--- src/rtl/dest_scoreboard.sv ---
// In-order destination-register scoreboard: FIFO of {we, rd} per in-flight
// instruction plus per-register pending-write counters for RAW stalls.
module dest_scoreboard #(
  parameter int DEPTH = 4,
  parameter int PTR_W = 2,
  parameter int CNT_W = 3
) (
  input  logic             clk,
  input  logic             rst_n,
  input  logic             flush,
  input  logic             issue_valid,
  input  logic             issue_we,
  input  logic [2:0]       issue_rd,
  output logic             issue_ready,
  input  logic [2:0]       rs,
  input  logic             rs_used,
  input  logic [2:0]       rt,
  input  logic             rt_used,
  output logic             hazard,
  input  logic             wb_valid,
  output logic             wb_we,
  output logic [2:0]       wb_rd,
  output logic             empty,
  output logic [CNT_W-1:0] count
);
  localparam logic [CNT_W-1:0] FULL = CNT_W'(DEPTH);
  localparam logic [CNT_W-1:0] ONE  = CNT_W'(1);

  logic             we_q [DEPTH];
  logic [2:0]       rd_q [DEPTH];
  logic [PTR_W-1:0] wr_ptr_q, wr_ptr_d;
  logic [PTR_W-1:0] rd_ptr_q, rd_ptr_d;
  logic [CNT_W-1:0] cnt_q, cnt_d;
  logic [CNT_W-1:0] pend_q [8];
  logic [CNT_W-1:0] pend_d [8];
  logic [7:0]       inc, dec;
  logic             push, pop;
  logic             head_we;
  logic [2:0]       head_rd;

  assign empty       = (cnt_q == '0);
  assign issue_ready = (cnt_q != FULL);
  assign count       = cnt_q;
  assign push        = issue_valid && issue_ready;
  assign pop         = wb_valid && !empty;
  assign head_we     = we_q[rd_ptr_q];
  assign head_rd     = rd_q[rd_ptr_q];
  assign wb_we       = head_we && !empty;
  assign wb_rd       = empty ? 3'd0 : head_rd;

  // Only registered counters feed hazard, so a same-cycle issue never
  // stalls the instruction that is issuing it.
  assign hazard = (rs_used && (pend_q[rs] != '0))
               || (rt_used && (pend_q[rt] != '0));

  always_comb begin
    wr_ptr_d = wr_ptr_q + PTR_W'(push);
    rd_ptr_d = rd_ptr_q + PTR_W'(pop);
    cnt_d    = cnt_q;
    inc      = '0;
    dec      = '0;
    if (push && !pop) cnt_d = cnt_q + ONE;
    if (pop && !push) cnt_d = cnt_q - ONE;
    for (int i = 0; i < 8; i++) begin
      inc[i]    = push && issue_we && (issue_rd == 3'(i));
      dec[i]    = pop && head_we && (head_rd == 3'(i));
      pend_d[i] = pend_q[i];
      if (inc[i] && !dec[i]) pend_d[i] = pend_q[i] + ONE;
      if (dec[i] && !inc[i]) pend_d[i] = pend_q[i] - ONE;
    end
    if (flush) begin
      wr_ptr_d = '0;
      rd_ptr_d = '0;
      cnt_d    = '0;
      for (int i = 0; i < 8; i++) pend_d[i] = '0;
    end
  end

  always_ff @(posedge clk or negedge rst_n) begin
    if (!rst_n) begin
      wr_ptr_q <= '0;
      rd_ptr_q <= '0;
      cnt_q    <= '0;
      for (int i = 0; i < 8; i++) pend_q[i] <= '0;
      for (int i = 0; i < DEPTH; i++) begin
        we_q[i] <= 1'b0;
        rd_q[i] <= 3'd0;
      end
    end else begin
      wr_ptr_q <= wr_ptr_d;
      rd_ptr_q <= rd_ptr_d;
      cnt_q    <= cnt_d;
      for (int i = 0; i < 8; i++) pend_q[i] <= pend_d[i];
      if (push && !flush) begin
        we_q[wr_ptr_q] <= issue_we;
        rd_q[wr_ptr_q] <= issue_rd;
      end
    end
  end

endmodule

--- config.mk ---
export PLATFORM = asap7
export DESIGN_NAME = dest_scoreboard
export DESIGN_NICKNAME = d
export VERILOG_FILES = /design/src/rtl/dest_scoreboard.sv
export SDC_FILE = /design/constraint.sdc
export NUM_CORES = 1
export LEC_CHECK = 0
export ABC_AREA = 1
export BUFFER_PORTS_ARGS = -buffer_cell BUFx2_ASAP7_75t_R
export CORE_UTILIZATION = 50
export CORNER = TC
export CTS_CLUSTER_DIAMETER = 5
export DETAILED_ROUTE_END_ITERATION = 16
export GPL_TIMING_DRIVEN = 0
export PLACE_DENSITY = 0.7
export SETUP_SLACK_MARGIN = 15.0
export SLEW_MARGIN = 25
export SYNTH_ARGS = -nofsm -noshare
export SYNTH_HDL_FRONTEND = slang
export SYNTH_SLANG_ARGS = --single-unit
--- constraint.sdc ---
# times in ps, capacitances in fF
create_clock -name clk -period 450 [get_ports clk]
set_input_delay 67.5 -clock clk [delete_from_list [all_inputs] [get_ports clk]]
set_output_delay 67.5 -clock clk [all_outputs]
set_load 1 [all_outputs]
--- asap7_excerpts/config.mk ---
# Excerpt of asap7/config.mk
# The design's config.mk overrides what is set with ?=.
export DONT_USE_CELLS          = *x1p*_ASAP7* *xp*_ASAP7*
export DONT_USE_CELLS          += SDF* ICG*
export PLACE_DENSITY ?= 0.60
export MIN_ROUTING_LAYER       ?= M2
export MIN_CLK_ROUTING_LAYER   ?= M4
export MAX_ROUTING_LAYER       ?= M7
--- asap7_excerpts/tech.lef ---
# Excerpt of asap7/lef/asap7_tech_1x_201209.lef
LAYER M1
  TYPE ROUTING ;
  DIRECTION VERTICAL ;
  PITCH 0.036 ;
  WIDTH 0.018 ;
END M1
LAYER M2
  TYPE ROUTING ;
  DIRECTION HORIZONTAL ;
  WIDTH 0.018 ;
  PITCH 0.045 0.036 ;
END M2
LAYER M3
  TYPE ROUTING ;
  DIRECTION VERTICAL ;
  PITCH 0.036 ;
  WIDTH 0.018 ;
END M3
LAYER M4
  TYPE ROUTING ;
  DIRECTION HORIZONTAL ;
  PITCH 0.048 ;
  WIDTH 0.024 ;
END M4
LAYER M5
  TYPE ROUTING ;
  DIRECTION VERTICAL ;
  PITCH 0.048 ;
  WIDTH 0.024 ;
END M5
LAYER M6
  TYPE ROUTING ;
  DIRECTION HORIZONTAL ;
  PITCH 0.064 ;
  WIDTH 0.032 ;
END M6
LAYER M7
  TYPE ROUTING ;
  DIRECTION VERTICAL ;
  PITCH 0.064 ;
  WIDTH 0.032 ;
  TYPE ROUTING ;
  DIRECTION VERTICAL ;
END M7
# Excerpt of asap7/lef/asap7sc7p5t_28_R_1x_220121a.lef
SITE asap7sc7p5t
  CLASS CORE ;
  SIZE 0.054 BY 0.270 ;
END asap7sc7p5t
--- asap7_excerpts/setRC.tcl ---
# Excerpt of asap7/setRC.tcl
# Resistance in kohm and capacitance in fF, per um of wire. Final timing uses extracted values instead.
set_layer_rc -layer M2 -resistance 4.62311E-02 -capacitance 1.84542E-01
set_layer_rc -layer M3 -resistance 3.63251E-02 -capacitance 1.53955E-01
set_layer_rc -layer M4 -resistance 2.03083E-02 -capacitance 1.89434E-01
set_layer_rc -layer M5 -resistance 1.93005E-02 -capacitance 1.71593E-01
set_layer_rc -layer M6 -resistance 1.18619E-02 -capacitance 1.76146E-01
set_layer_rc -layer M7 -resistance 1.25311E-02 -capacitance 1.47030E-01
set_wire_rc -signal -resistance 3.23151E-02 -capacitance 1.73323E-01
set_wire_rc -clock -resistance 5.13971E-02 -capacitance 1.44549E-01
--- asap7_excerpts/cells.lib ---
/* Excerpt of the cell library that the flow read, with its values unchanged. Cells: for some kinds
   of gate, the type with the most total area after synthesis of the first run. It also covers part
   of the worst setup path after synthesis of the first run. Some of that path's arcs have their
   delay table, in full. Where several tables fit an arc's edges, the slowest sets its delay; tables
   that set no delay on this path are left out. Units and nominal conditions, the same in each file,
   are given once. Other cells, attributes and tables are omitted. */
/* asap7/lib/NLDM/asap7sc7p5t_OA_RVT_TT_nldm_211120.lib.gz */
library (asap7sc7p5t_OA_RVT_TT_nldm_211120) {
  delay_model : table_lookup;
  capacitive_load_unit (1,ff);
  leakage_power_unit : "1pW";
  time_unit : "1ps";
  voltage_unit : "1V";
  nom_temperature : 25;
  nom_voltage : 0.7;
  operating_conditions (PVT_0P7V_25C) {
    process : 1;
    temperature : 25;
    voltage : 0.7;
  }
  lu_table_template (delay_template_7x7_x1) {
    variable_1 : input_net_transition;
    variable_2 : total_output_net_capacitance;
  }
  cell (OAI21x1_ASAP7_75t_R) {
    area : 0.11664;
    leakage_power () {
      value : 140.085;
    }
    pin (Y) {
      direction : output;
      function : "(!A1 * !A2) + (!B)";
      timing () {
        related_pin : "B";
        timing_sense : negative_unate;
        timing_type : combinational;
        when : "(!A1 * A2)";
        cell_rise (delay_template_7x7_x1) {
          index_1 ("5, 10, 20, 40, 80, 160, 320");
          index_2 ("0.72, 1.44, 2.88, 5.76, 11.52, 23.04, 46.08");
          values ( \
            "5.88369, 7.38164, 10.3578, 16.1743, 27.6714, 50.6539, 96.2304", \
            "7.60253, 9.22537, 12.1412, 17.976, 29.5605, 52.441, 97.9558", \
            "10.0604, 12.2765, 15.8883, 21.7398, 33.3176, 56.1454, 101.611", \
            "13.3827, 16.5399, 21.5145, 29.0774, 40.9278, 63.4128, 109.339", \
            "17.9001, 22.2885, 29.1687, 39.7426, 55.1024, 79.0053, 123.973", \
            "23.9921, 30.0369, 39.4875, 54.3169, 75.889, 107.361, 154.853", \
            "32.6278, 40.5544, 53.4187, 73.6242, 103.975, 147.918, 211.22" \
          );
        }
      }
    }
    pin (A1) {
      direction : input;
      capacitance : 1.1124;
    }
    pin (A2) {
      direction : input;
      capacitance : 0.952497;
    }
    pin (B) {
      direction : input;
      capacitance : 1.25069;
    }
  }
}
/* asap7/lib/NLDM/asap7sc7p5t_SEQ_RVT_TT_nldm_220123.lib */
library (asap7sc7p5t_SEQ_RVT_TT_nldm_220123) {
  lu_table_template (delay_template_7x7) {
    variable_1 : input_net_transition;
    variable_2 : total_output_net_capacitance;
  }
  cell (DFFASRHQNx1_ASAP7_75t_R) {
    area : 0.37908;
    leakage_power () {
      value : 288.555;
    }
    pin (QN) {
      direction : output;
      function : "IQN";
      timing () {
        related_pin : "CLK";
        timing_sense : non_unate;
        timing_type : rising_edge;
        cell_fall (delay_template_7x7) {
          index_1 ("5, 10, 20, 40, 80, 160, 320");
          index_2 ("0.72, 1.44, 2.88, 5.76, 11.52, 23.04, 46.08");
          values ( \
            "52.3163, 58.133, 67.2161, 80.6453, 102.26, 141.037, 216.121", \
            "54.0278, 59.8579, 68.9454, 82.3745, 103.994, 142.767, 217.848", \
            "57.3852, 63.2169, 72.3062, 85.7377, 107.359, 146.133, 221.215", \
            "63.0432, 68.8819, 77.9739, 91.4094, 113.046, 151.79, 226.828", \
            "71.2421, 77.1001, 86.1947, 99.6339, 121.274, 160.028, 235.072", \
            "82.509, 88.3227, 97.4044, 110.844, 132.466, 171.227, 246.26", \
            "97.6352, 103.419, 112.47, 125.896, 147.549, 186.348, 261.403" \
          );
        }
      }
    }
    pin (CLK) {
      direction : input;
      capacitance : 0.462899;
    }
    pin (D) {
      direction : input;
      capacitance : 0.561679;
    }
    pin (RESETN) {
      direction : input;
      capacitance : 0.73979;
    }
    pin (SETN) {
      direction : input;
      capacitance : 1.07945;
    }
    ff (IQN,IQNN) {
      clear : "!SETN";
      clocked_on : "CLK";
      next_state : "!D";
      preset : "!RESETN";
    }
  }
}
/* asap7/lib/NLDM/asap7sc7p5t_SIMPLE_RVT_TT_nldm_211120.lib.gz */
library (asap7sc7p5t_SIMPLE_RVT_TT_nldm_211120) {
  cell (NAND2x1_ASAP7_75t_R) {
    area : 0.08748;
    leakage_power () {
      value : 91.2355;
    }
    pin (Y) {
      direction : output;
      function : "(!A) + (!B)";
    }
    pin (A) {
      direction : input;
      capacitance : 0.990183;
    }
    pin (B) {
      direction : input;
      capacitance : 0.990331;
    }
  }
  cell (NOR2x1_ASAP7_75t_R) {
    area : 0.08748;
    leakage_power () {
      value : 82.0628;
    }
    pin (Y) {
      direction : output;
      function : "(!A * !B)";
    }
    pin (A) {
      direction : input;
      capacitance : 1.00136;
    }
    pin (B) {
      direction : input;
      capacitance : 1.01718;
    }
  }
}
# --- The excerpt's cells in the synthesized netlist of the first run ---
synth_cells_by_type:
  columns: ["cell", "n", "total_area_um2"]
  rows:
  - ["DFFASRHQNx1", 47, 17.817]
  - ["NOR2x1", 63, 5.511]
  - ["OAI21x1", 31, 3.616]
  - ["NAND2x1", 41, 3.587]
  - ["other types (31)", 216, 20.937]
  - ["all cells", 398, 51.467]

# --- Worst setup path after synthesis of the first run, arc by arc ---
# No wires, ideal clock.
synth_launch:
  path_kind: "register -> register"
  launch_clk_at_ps: 0.0
synth_path_arcs:
  columns: ["cell", "pins", "edges", "in_slew_ps", "fanout", "load_cap_fF", "cell_delay_ps", "out_arrival_ps"]
  rows:
  - ["DFFASRHQNx1", "CLK->QN", "rise->fall", 0.0, 3, 3.01, 66.1, 66.1]
  - ["NAND2x2", "A->Y", "fall->rise", 39.0, 5, 4.53, 28.8, 94.9]
  - ["OAI21x1", "A2->Y", "rise->fall", 32.5, 7, 6.78, 32.0, 126.9]
  - ["NOR2x2", "B->Y", "fall->rise", 48.2, 3, 1.80, 18.0, 144.9]
  - ["INVx1", "A->Y", "rise->fall", 22.0, 7, 4.13, 23.1, 168.0]
  - ["OR3x1", "A->Y", "fall->fall", 31.2, 3, 2.55, 41.0, 208.9]
  - ["AND2x4", "A->Y", "fall->fall", 24.3, 3, 3.08, 26.4, 235.3]
  - ["FAx1", "CI->CON", "fall->rise", 10.3, 1, 0.94, 22.0, 257.2]
  - ["XNOR2x2", "B->Y", "rise->fall", 39.2, 2, 1.51, 42.2, 299.4]
  - ["OR3x1", "C->Y", "fall->fall", 12.5, 1, 0.55, 28.7, 328.2]
  - ["AO21x1", "A1->Y", "fall->fall", 10.9, 1, 1.25, 23.7, 351.9]
  - ["OAI21x1", "B->Y", "fall->rise", 13.7, 1, 0.56, 8.1, 360.0]
synth_capture:
  arrival_ps: 360.0
  required_time_ps: 421.4
  setup_slack_ps: 61.4

==> impl_metrics.env, run 1 <==
export IMPL_critical_path_class="flop to flop"
export IMPL_power_uw=551
export IMPL_die_width_um=12.1
export IMPL_postCtsResizedCells=0
export IMPL_m2_usage=0.162
export IMPL_drv_cap=0
export IMPL_rr_endpoint="pend_q[20]"
export IMPL_port_buffers=22
export IMPL_slew_violations=0
export IMPL_cts_htree_levels=2
export IMPL_final_common_cell="NOR2x1"
export IMPL_worst_slew_pin_slew_ps=207
export IMPL_cts_setup_buffers=0
export IMPL_holdBufCountCts=0
export IMPL_track_usage=0.0760
export IMPL_io_pins=27
export IMPL_clock_sinks=47
export IMPL_rr_startpoint="count[0]"
export IMPL_period_needed_ps=415
export IMPL_worstPathArrival_ps=453
export IMPL_drive_above_1_share=0.215
export IMPL_grt_pass1_wl_um=1480
export IMPL_p_leak_nw=40.7
export IMPL_grt_pass1_vias=3284
export IMPL_antenna_cells=0
export IMPL_crit_path_max_fanout=7
export IMPL_gp_congestion=0.553
export IMPL_cts_buffers=5
export IMPL_avgSynthCellArea_um2=0.129
export IMPL_initial_core_util=0.510
export IMPL_hold_violations=0
export IMPL_yosysTopAreaCellShare=0.346
export IMPL_postSynthCellCount=398
export IMPL_hpwl_um=694
export IMPL_yosysTopAreaCell="DFFASRHQNx1"
export IMPL_cts_tree="built"
export IMPL_ir_worst_vdd_v=0.00245
export IMPL_reg2reg_slack_ps=35
export IMPL_ys_seq_elements=47
export IMPL_layout_common_cells="NOR2x1 (63), DFFASRHQNx1 (47), TIEHIx1 (47)"
export IMPL_root_buffer="BUFx2"
export IMPL_drt_iter0_markers=73
export IMPL_rows=37
export IMPL_setup_tns_ps=0
export IMPL_routed_via_density=6.24
export IMPL_reg2regPathDepth=11
export IMPL_wl_per_cell_um=1.59
export IMPL_grt_start_max_net_pins=48
export IMPL_dieArea_um2=148
export IMPL_fin_util=0.577
export IMPL_synthTopCellsByArea="DFFASRHQNx1 (35%), NOR2x1 (11%), OAI21x1 (7.0%)"
export IMPL_syn_area_um2=51.5
export IMPL_skew_ps=5.90
export IMPL_hold_end="we_q[2]"
export IMPL_core_um2=101
export IMPL_grt_use_m3=0.169
export IMPL_fmax_ghz=2.41
export IMPL_clk_latency_ps=58
export IMPL_grt_overflow=0
export IMPL_die_h_um=12.1
export IMPL_routed_wl_um=871
export IMPL_dr_total_vias=3419
export IMPL_grt_busiest_layer="M3"
export IMPL_min_path_cells=2
export IMPL_dr_pass1_iters=3
export IMPL_relSlewSlack=0.354
export IMPL_hp_class="primary input to flop"
export IMPL_yosysWarnings=1
export IMPL_syn_to_final_growth_pct=13.1
export IMPL_ant_nets=0
export IMPL_cp_end_kind="flop"
export IMPL_seq_area_frac_synth=0.346
export IMPL_min_from="issue_we"
export IMPL_start_kind="flop"
export IMPL_rsz0062_at_grt="no"
export IMPL_clk_pin_slew_ps=43
export IMPL_clockBufferDepth=2
export IMPL_period_share=0.922
export IMPL_synthDistinctLibCells=35
export IMPL_nets=495
export IMPL_cp_required_ps=489
export IMPL_status="completed"
export IMPL_drc_errors=0
export IMPL_setup_violations=0
export IMPL_powerDensity_nw_per_um2=9470
export IMPL_use_m4=0.0185
[routing by layer]
metal,wire (um),vias up
M7,0,-
M6,0,0
M5,20,0
M4,48,18
M3,469,109
M2,332,1911
M1,-,1381
[cells in the mapped netlist, drive strengths merged]
| cell type | instances |
|---|---|
| TIEHI | 1 |
| AND4 | 1 |
| AND3 | 16 |
| OAI21 | 31 |
| OA21 | 7 |
| BUF | 15 |
| XOR2 | 3 |
| AO32 | 1 |
| XNOR2 | 5 |
| FA | 5 |
| AOI211 | 1 |
| OA211 | 1 |
| OR3 | 15 |
| DFFASRHQN | 47 |
| AOI21 | 14 |
| NAND3 | 4 |
| AND2 | 15 |
| INV | 45 |
| OAI22 | 6 |
| OR2 | 2 |
| OR4 | 3 |
| NAND2 | 47 |
| AO22 | 1 |
| AO21 | 40 |
| NOR2 | 72 |
[sequential cells by signal, indices dropped and copies added (netlist names)]
| signal | cells |
|---|---|
| pend_q | 24 |
| rd_q | 12 |
| we_q | 4 |
| count | 3 |
| rd_ptr_q | 2 |
| wr_ptr_q | 2 |
[report_power, final]
group	internal, mW	leakage (nW)	switching (mW)	total [mW]
Combinational	0.120	31.8	0.165	0.285
Sequential	0.150	7.61	0.0369	0.187
Clock	0.0392	1.26	0.0398	0.0790
Total	0.310	40.7	0.241	0.551
[how the worst max path moves through the flow]
stage,slack [ps],endpoint,start,cells after the start
global placement,42,pend_q[20],count[0],11
floorplan,61,pend_q[14],count[0],11
global route,24,pend_q[20],count[0],11
detailed placement,40,pend_q[20],count[0],11
CTS,37,pend_q[20],count[0],11
finish,35,pend_q[20],count[0],11
[layout make-up]
type / count / area (um2)
inverter: 45 / 2.14
multi-input combinational: 290 / 30.0
buffer: 15 / 1.44
sequential: 47 / 17.8
clock buffer: 8 / 0.977
tie: 47 / 2.06
tap: 74 / 2.16
timing repair buffer: 22 / 1.60
fill: 584 / 42.7
[metrics by stage]
stage	setup slack (ps)	instances	cell area, um2	hold slack [ps]
floorplan	61.4	444	53.5	46.3
global placement	42.1	540	57.2	59.3
detailed placement	39.9	540	57.2	60.1
CTS	36.9	548	58.2	26.0
global route	23.8	548	58.2	24.1
finish	35.2	548	58.2	29.3
[logic make-up after synthesis]
kind of cell	Yosys count	share of synthesized area
AND/OR/NAND/NOR	175	0.327
AO/OA/AOI/OAI	102	0.211
buffers and inverters	60	0.0697
flip-flops	47	0.346
XOR/XNOR	8	0.0249
adder cells (fa/ha/maj)	5	0.0198
other	1	0.000850
[worst max-delay path, stage by stage, from the launching register on]
cell and delay, ps:
DFFASRHQNx1 80, NAND2x2 31, OAI21x1 36, NOR2x2 21, INVx1 27, OR3x1 44
AND2x4 28, FAx1 22, XNOR2x2 43, OR3x1 29, AO21x1 24, OAI21x1 9
Note: power is estimated with default switching activity, not from simulation.
==> inputs of run 2 (changes only) <==
--- a/config.mk
+++ b/config.mk
@@ -9,6 +9,7 @@
 export BUFFER_PORTS_ARGS = -buffer_cell BUFx2_ASAP7_75t_R
 export CORE_UTILIZATION = 50
 export CORNER = TC
+export CTS_BUF_LIST = BUFx4_ASAP7_75t_R
 export CTS_CLUSTER_DIAMETER = 5
 export DETAILED_ROUTE_END_ITERATION = 16
 export GPL_TIMING_DRIVEN = 0
==> impl_metrics.env, run 2 (synthesis results as in run 1) <==
export IMPL_status="completed"
export IMPL_route_m4_wl_um=53
export IMPL_ir_worst_vdd_v=0.00242
export IMPL_hpwl_um=694
export IMPL_worstPathCellList="NAND2x2 > OAI21x1 > NOR2x2 > INVx1 > OR3x1 > AND2x4 > FAx1 > XNOR2x2 > OR3x1 > AO21x1 > OAI21x1"
export IMPL_p_leak_nw=40.2
export IMPL_dr_total_vias=3421
export IMPL_slew_violations=0
export IMPL_cts_buffers=5
export IMPL_reg_largest_list="pend_q: 24 flops, rd_q: 12 flops, we_q: 4 flops"
export IMPL_setup_violations=0
export IMPL_relSlewSlack=0.355
export IMPL_min_from="issue_we"
export IMPL_drive_above_1_share=0.215
export IMPL_die_h_um=12.1
export IMPL_wl_m2_um=325
export IMPL_dr_pass1_iters=3
export IMPL_cts_tree="built"
export IMPL_gp_congestion=0.553
export IMPL_largest_reg_flops=24
export IMPL_rr_endpoint="pend_q[20]"
export IMPL_worstPathArrival_ps=450
export IMPL_fin_cells=548
export IMPL_fin_util=0.574
export IMPL_clockBufferDepth=2
export IMPL_reg2regPathDepth=11
export IMPL_io_pins=27
export IMPL_hold_end="we_q[2]"
export IMPL_period_share=0.912
export IMPL_rr_startpoint="count[0]"
export IMPL_drt_iter0_markers=54
export IMPL_routed_wl_um=869
export IMPL_die_width_um=12.1
export IMPL_critPathBufInv=1
export IMPL_core_um2=101
export IMPL_ant_nets=0
export IMPL_port_buffers=22
export IMPL_period_needed_ps=410
export IMPL_fillers=585
export IMPL_slowest_stage="DFFASRHQNx1"
export IMPL_start_kind="flop"
export IMPL_skew_ps=3.78
export IMPL_worst_slew_pin_slew_ps=206
export IMPL_dr_wl_m3_um=468
export IMPL_min_path_cells=2
export IMPL_initial_core_util=0.510
export IMPL_setup_tns_ps=0
export IMPL_powerDensity_nw_per_um2=9220
export IMPL_routed_via_density=6.24
export IMPL_antenna_cells=0
export IMPL_cts_setup_buffers=0
export IMPL_cp_required_ps=490
export IMPL_syn_to_final_growth_pct=12.6
export IMPL_root_buffer="BUFx4"
export IMPL_crit_family="simple AND/OR/NAND/NOR gates"
export IMPL_clock_sinks=47
export IMPL_fmax_ghz=2.44
export IMPL_track_usage=0.0757
export IMPL_wl_per_cell_um=1.59
export IMPL_rows=37
export IMPL_layout_common_cells="NOR2x1 (63), DFFASRHQNx1 (47), TIEHIx1 (47)"
export IMPL_cts_htree_levels=2
export IMPL_grt_pass1_wl_um=1480
export IMPL_slowest_delay_ps=76
export IMPL_hold_violations=0
export IMPL_power_uw=534
export IMPL_grt_overflow=0
export IMPL_dpl_cell_count=540
export IMPL_final_common_cell="NOR2x1"
export IMPL_holdBufCountCts=0
export IMPL_cp_end_kind="flop"
export IMPL_reg2reg_slack_ps=40
export IMPL_hp_class="primary input to flop"
export IMPL_crit_path_max_fanout=7
export IMPL_crit_path_start="count[0]"
export IMPL_postCtsResizedCells=0
export IMPL_grt_start_max_net_pins=48
export IMPL_nets=495
export IMPL_clk_latency_ps=58
export IMPL_rsz0062_at_grt="no"
export IMPL_grt_pass1_vias=3281
export IMPL_clk_pin_slew_ps=27
export IMPL_drc_errors=0
export IMPL_critical_path_class="flop to flop"
export IMPL_regMostFlops="pend_q"
export IMPL_drv_cap=0
export IMPL_dieArea_um2=148
## run 2: cell count changes in the layout (fill, tap and decap cells not counted), sizes merged
| cell | previous run | this run |
|---|---|---|
| INV | 45 | 48 |
| BUF | 45 | 42 |
## run 2: worst max path at each step
stage            endpoint  cells after the start  slack [ps]
3_3_place_gp   pend_q[20]                     11          42
5_1_grt        pend_q[20]                     11          28
3_5_place_dp   pend_q[20]                     11          40
4_1_cts        pend_q[20]                     11          42
2_1_floorplan  pend_q[14]                     11          61
6_report       pend_q[20]                     11          40
## run 2: final cells by class
type                       instances  area (um2)  share of cell area
clock buffer                       5       0.510             0.00881
sequential                        47        17.8               0.308
tap                               74        2.16              0.0373
inverter                          45        2.14              0.0370
timing repair buffer              22        1.60              0.0277
clock inverter                     3       0.175             0.00302
buffer                            15        1.44              0.0249
multi-input combinational        290        30.0               0.518
tie                               47        2.06              0.0355
## run 2: report_power, final
| group | total, mW | leakage, nW | switching (mW) | internal [mW] |
|---|---|---|---|---|
| clock | 0.0615 | 0.750 | 0.0395 | 0.0220 |
| sequential | 0.188 | 7.61 | 0.0369 | 0.151 |
| combinational | 0.285 | 31.8 | 0.165 | 0.120 |
## run 2: through the flow
stage | hold WS [ps] | setup WS (ps) | area (um2)
after global placement | 59.3 | 42.1 | 57.2
after CTS | 31.9 | 41.8 | 57.9
final | 33.6 | 39.8 | 57.9
after floorplan | 46.3 | 61.4 | 53.5
after detailed placement | 60.1 | 39.9 | 57.2
after global routing | 30.8 | 27.7 | 57.9
## run 2: layer usage
| layer | vias to the layer above | share of wire | global-route usage |
|---|---|---|---|
| M6 | 0 | 0 | 0 |
| M7 | - | 0 | 0 |
| M5 | 0 | 0.024 | 0.0192 |
| M3 | 134 | 0.54 | 0.168 |
| M1 | 1381 | - | - |
| M2 | 1886 | 0.37 | 0.162 |
| M4 | 20 | 0.061 | 0.0177 |
## run 2: worst reg2reg max path, stage by stage, from the launching register on
cell         delay, ps
DFFASRHQNx1         76
NAND2x2             31
OAI21x1             36
NOR2x2              22
INVx1               27
OR3x1               45
AND2x4              28
FAx1                23
XNOR2x2             43
OR3x1               29
AO21x1              24
OAI21x1              9
==> inputs of run 3 (changes only) <==
--- a/config.mk
+++ b/config.mk
@@ -13,7 +13,8 @@
 export CTS_CLUSTER_DIAMETER = 5
 export DETAILED_ROUTE_END_ITERATION = 16
 export GPL_TIMING_DRIVEN = 0
-export PLACE_DENSITY = 0.7
+export PLACE_DENSITY = 0.71
+export REMOVE_ABC_BUFFERS = 1
 export SETUP_SLACK_MARGIN = 15.0
 export SLEW_MARGIN = 25
 export SYNTH_ARGS = -nofsm -noshare
==> impl_metrics.env, run 3 (synthesis results as in run 1) <==
export IMPL_clockBufferDepth=2
export IMPL_critical_path_class="flop to flop"
export IMPL_dr_pass1_iters=2
export IMPL_fin_cells=542
export IMPL_cp_depth=11
export IMPL_hold_violations=0
export IMPL_start_kind="flop"
export IMPL_reg_largest_list="pend_q: 24 flops, rd_q: 12 flops, we_q: 4 flops"
export IMPL_hp_class="primary input to flop"
export IMPL_clk_latency_ps=58
export IMPL_slowest_delay_ps=77
export IMPL_drt_iter0_markers=54
export IMPL_grt_overflow=0
export IMPL_layout_common_cells="NOR2x1 (63), DFFASRHQNx1 (47), TIEHIx1 (47)"
export IMPL_final_cell_area_um2=57.5
export IMPL_syn_to_final_growth_pct=11.7
export IMPL_critPathBufInv=1
export IMPL_initial_core_util=0.510
export IMPL_skew_ps=4.08
export IMPL_crit_family="simple AND/OR/NAND/NOR gates"
export IMPL_worst_slew_pin_slew_ps=209
export IMPL_fmax_ghz=2.43
export IMPL_dpl_cell_count=529
export IMPL_slowest_stage="DFFASRHQNx1"
export IMPL_final_common_cell="NOR2x1"
export IMPL_gp_congestion=0.560
export IMPL_track_usage=0.0736
export IMPL_holdWs_ps=33.3
export IMPL_period_share=0.915
export IMPL_slew_violations=0
export IMPL_clk_pin_slew_ps=28
export IMPL_drive_above_1_share=0.205
export IMPL_dr_total_vias=3406
export IMPL_drv_cap=0
export IMPL_rows=37
export IMPL_cts_tree="built"
export IMPL_clock_sinks=47
export IMPL_core_um2=101
export IMPL_routed_wl_um=862
export IMPL_nets=490
export IMPL_register_area_um2=17.8
export IMPL_setup_violations=0
export IMPL_port_buffers=26
export IMPL_rsz0062_at_grt="no"
export IMPL_multi_input_comb_area_um2=30.0
export IMPL_grt_start_max_net_pins=48
export IMPL_grt_pass1_wl_um=1450
export IMPL_period_needed_ps=412
export IMPL_p_leak_nw=39.6
export IMPL_regMostFlops="pend_q"
export IMPL_ant_nets=0
export IMPL_min_path_cells=2
export IMPL_routed_via_density=6.28
export IMPL_largest_reg_flops=24
export IMPL_root_buffer="BUFx4"
export IMPL_grt_pass1_vias=3232
export IMPL_cts_buffers=5
export IMPL_drc_errors=0
export IMPL_die_h_um=12.1
export IMPL_cts_htree_levels=2
export IMPL_setup_tns_ps=0
export IMPL_placed_area_um2=56.1
export IMPL_status="completed"
export IMPL_reg2regPathDepth=11
export IMPL_fillers=542
export IMPL_cp_end_kind="flop"
export IMPL_die_width_um=12.1
export IMPL_relSlewSlack=0.346
export IMPL_io_pins=27
export IMPL_powerDensity_nw_per_um2=9350
export IMPL_worstPathCellList="NAND2x2 > OAI21x1 > NOR2x2 > INVx1 > OR3x1 > AND2x4 > FAx1 > XNOR2x2 > OR3x1 > AO21x1 > OAI21x1"
export IMPL_wl_per_cell_um=1.59
export IMPL_hpwl_um=653
export IMPL_ir_worst_vdd_v=0.00242
export IMPL_cp_required_ps=490
export IMPL_worstPathArrival_ps=452
export IMPL_antenna_cells=0
export IMPL_crit_path_max_fanout=7
export IMPL_fin_util=0.570
export IMPL_dieArea_um2=148
## run 3: area by class of cell
| cell class | count | share of cell area |
|---|---|---|
| Clock buffer | 6 | 0.0107 |
| Clock inverter | 1 | 0.00127 |
| Inverter | 45 | 0.0373 |
| Multi-Input combinational cell | 290 | 0.522 |
| Sequential cell | 47 | 0.310 |
| Tap cell | 74 | 0.0375 |
| Tie cell | 47 | 0.0358 |
| Timing Repair Buffer | 32 | 0.0452 |
## run 3: what timing repair did
item                       4_1_cts  5_1_grt
resized for setup                0        0
setup buffers                    4        2
gates cloned                     0        0
setup endpoints to repair        5        3
hold buffers                     0        0
## run 3: path summary, 6_finish.rpt
| path | start | to | slack (ps) |
|---|---|---|---|
| min in group asynchronous | rst_n | pend_q[19] | 45 |
| max in group asynchronous | rst_n | rd_q[6] | 362 |
| worst max-delay path | count[0] | pend_q[20] | 38 |
| worst min-delay path | issue_we | we_q[3] | 33 |
| worst min register to register | pend_q[10] | pend_q[10] | 59 |
| worst max register to register | count[0] | pend_q[20] | 38 |
## run 3: metrics by stage
step	worst slack, ps	total power, mW
3_3_place_gp	-20.0	0.466
5_1_grt	20.2	0.559
6_report	38.2	0.537
2_1_floorplan	10.1	0.425
4_1_cts	25.0	0.538
3_5_place_dp	-22.7	0.469
## run 3: where the power goes
group / switching, mW / leakage (nW) / total, mW / internal (mW)
combinational: 0.165 / 31.2 / 0.285 / 0.120
clock: 0.0392 / 0.793 / 0.0643 / 0.0251
sequential: 0.0371 / 7.61 / 0.188 / 0.151
total: 0.241 / 39.6 / 0.537 / 0.296
## run 3: metal layers
metal  vias to the layer above  GRT usage  wire length (um)
M1                        1370          -                 -
M6                           0          0                 0
M4                          18     0.0172                35
M5                           0     0.0192                18
M2                        1922      0.159               340
M7                           -          0                 0
M3                          96      0.161               467
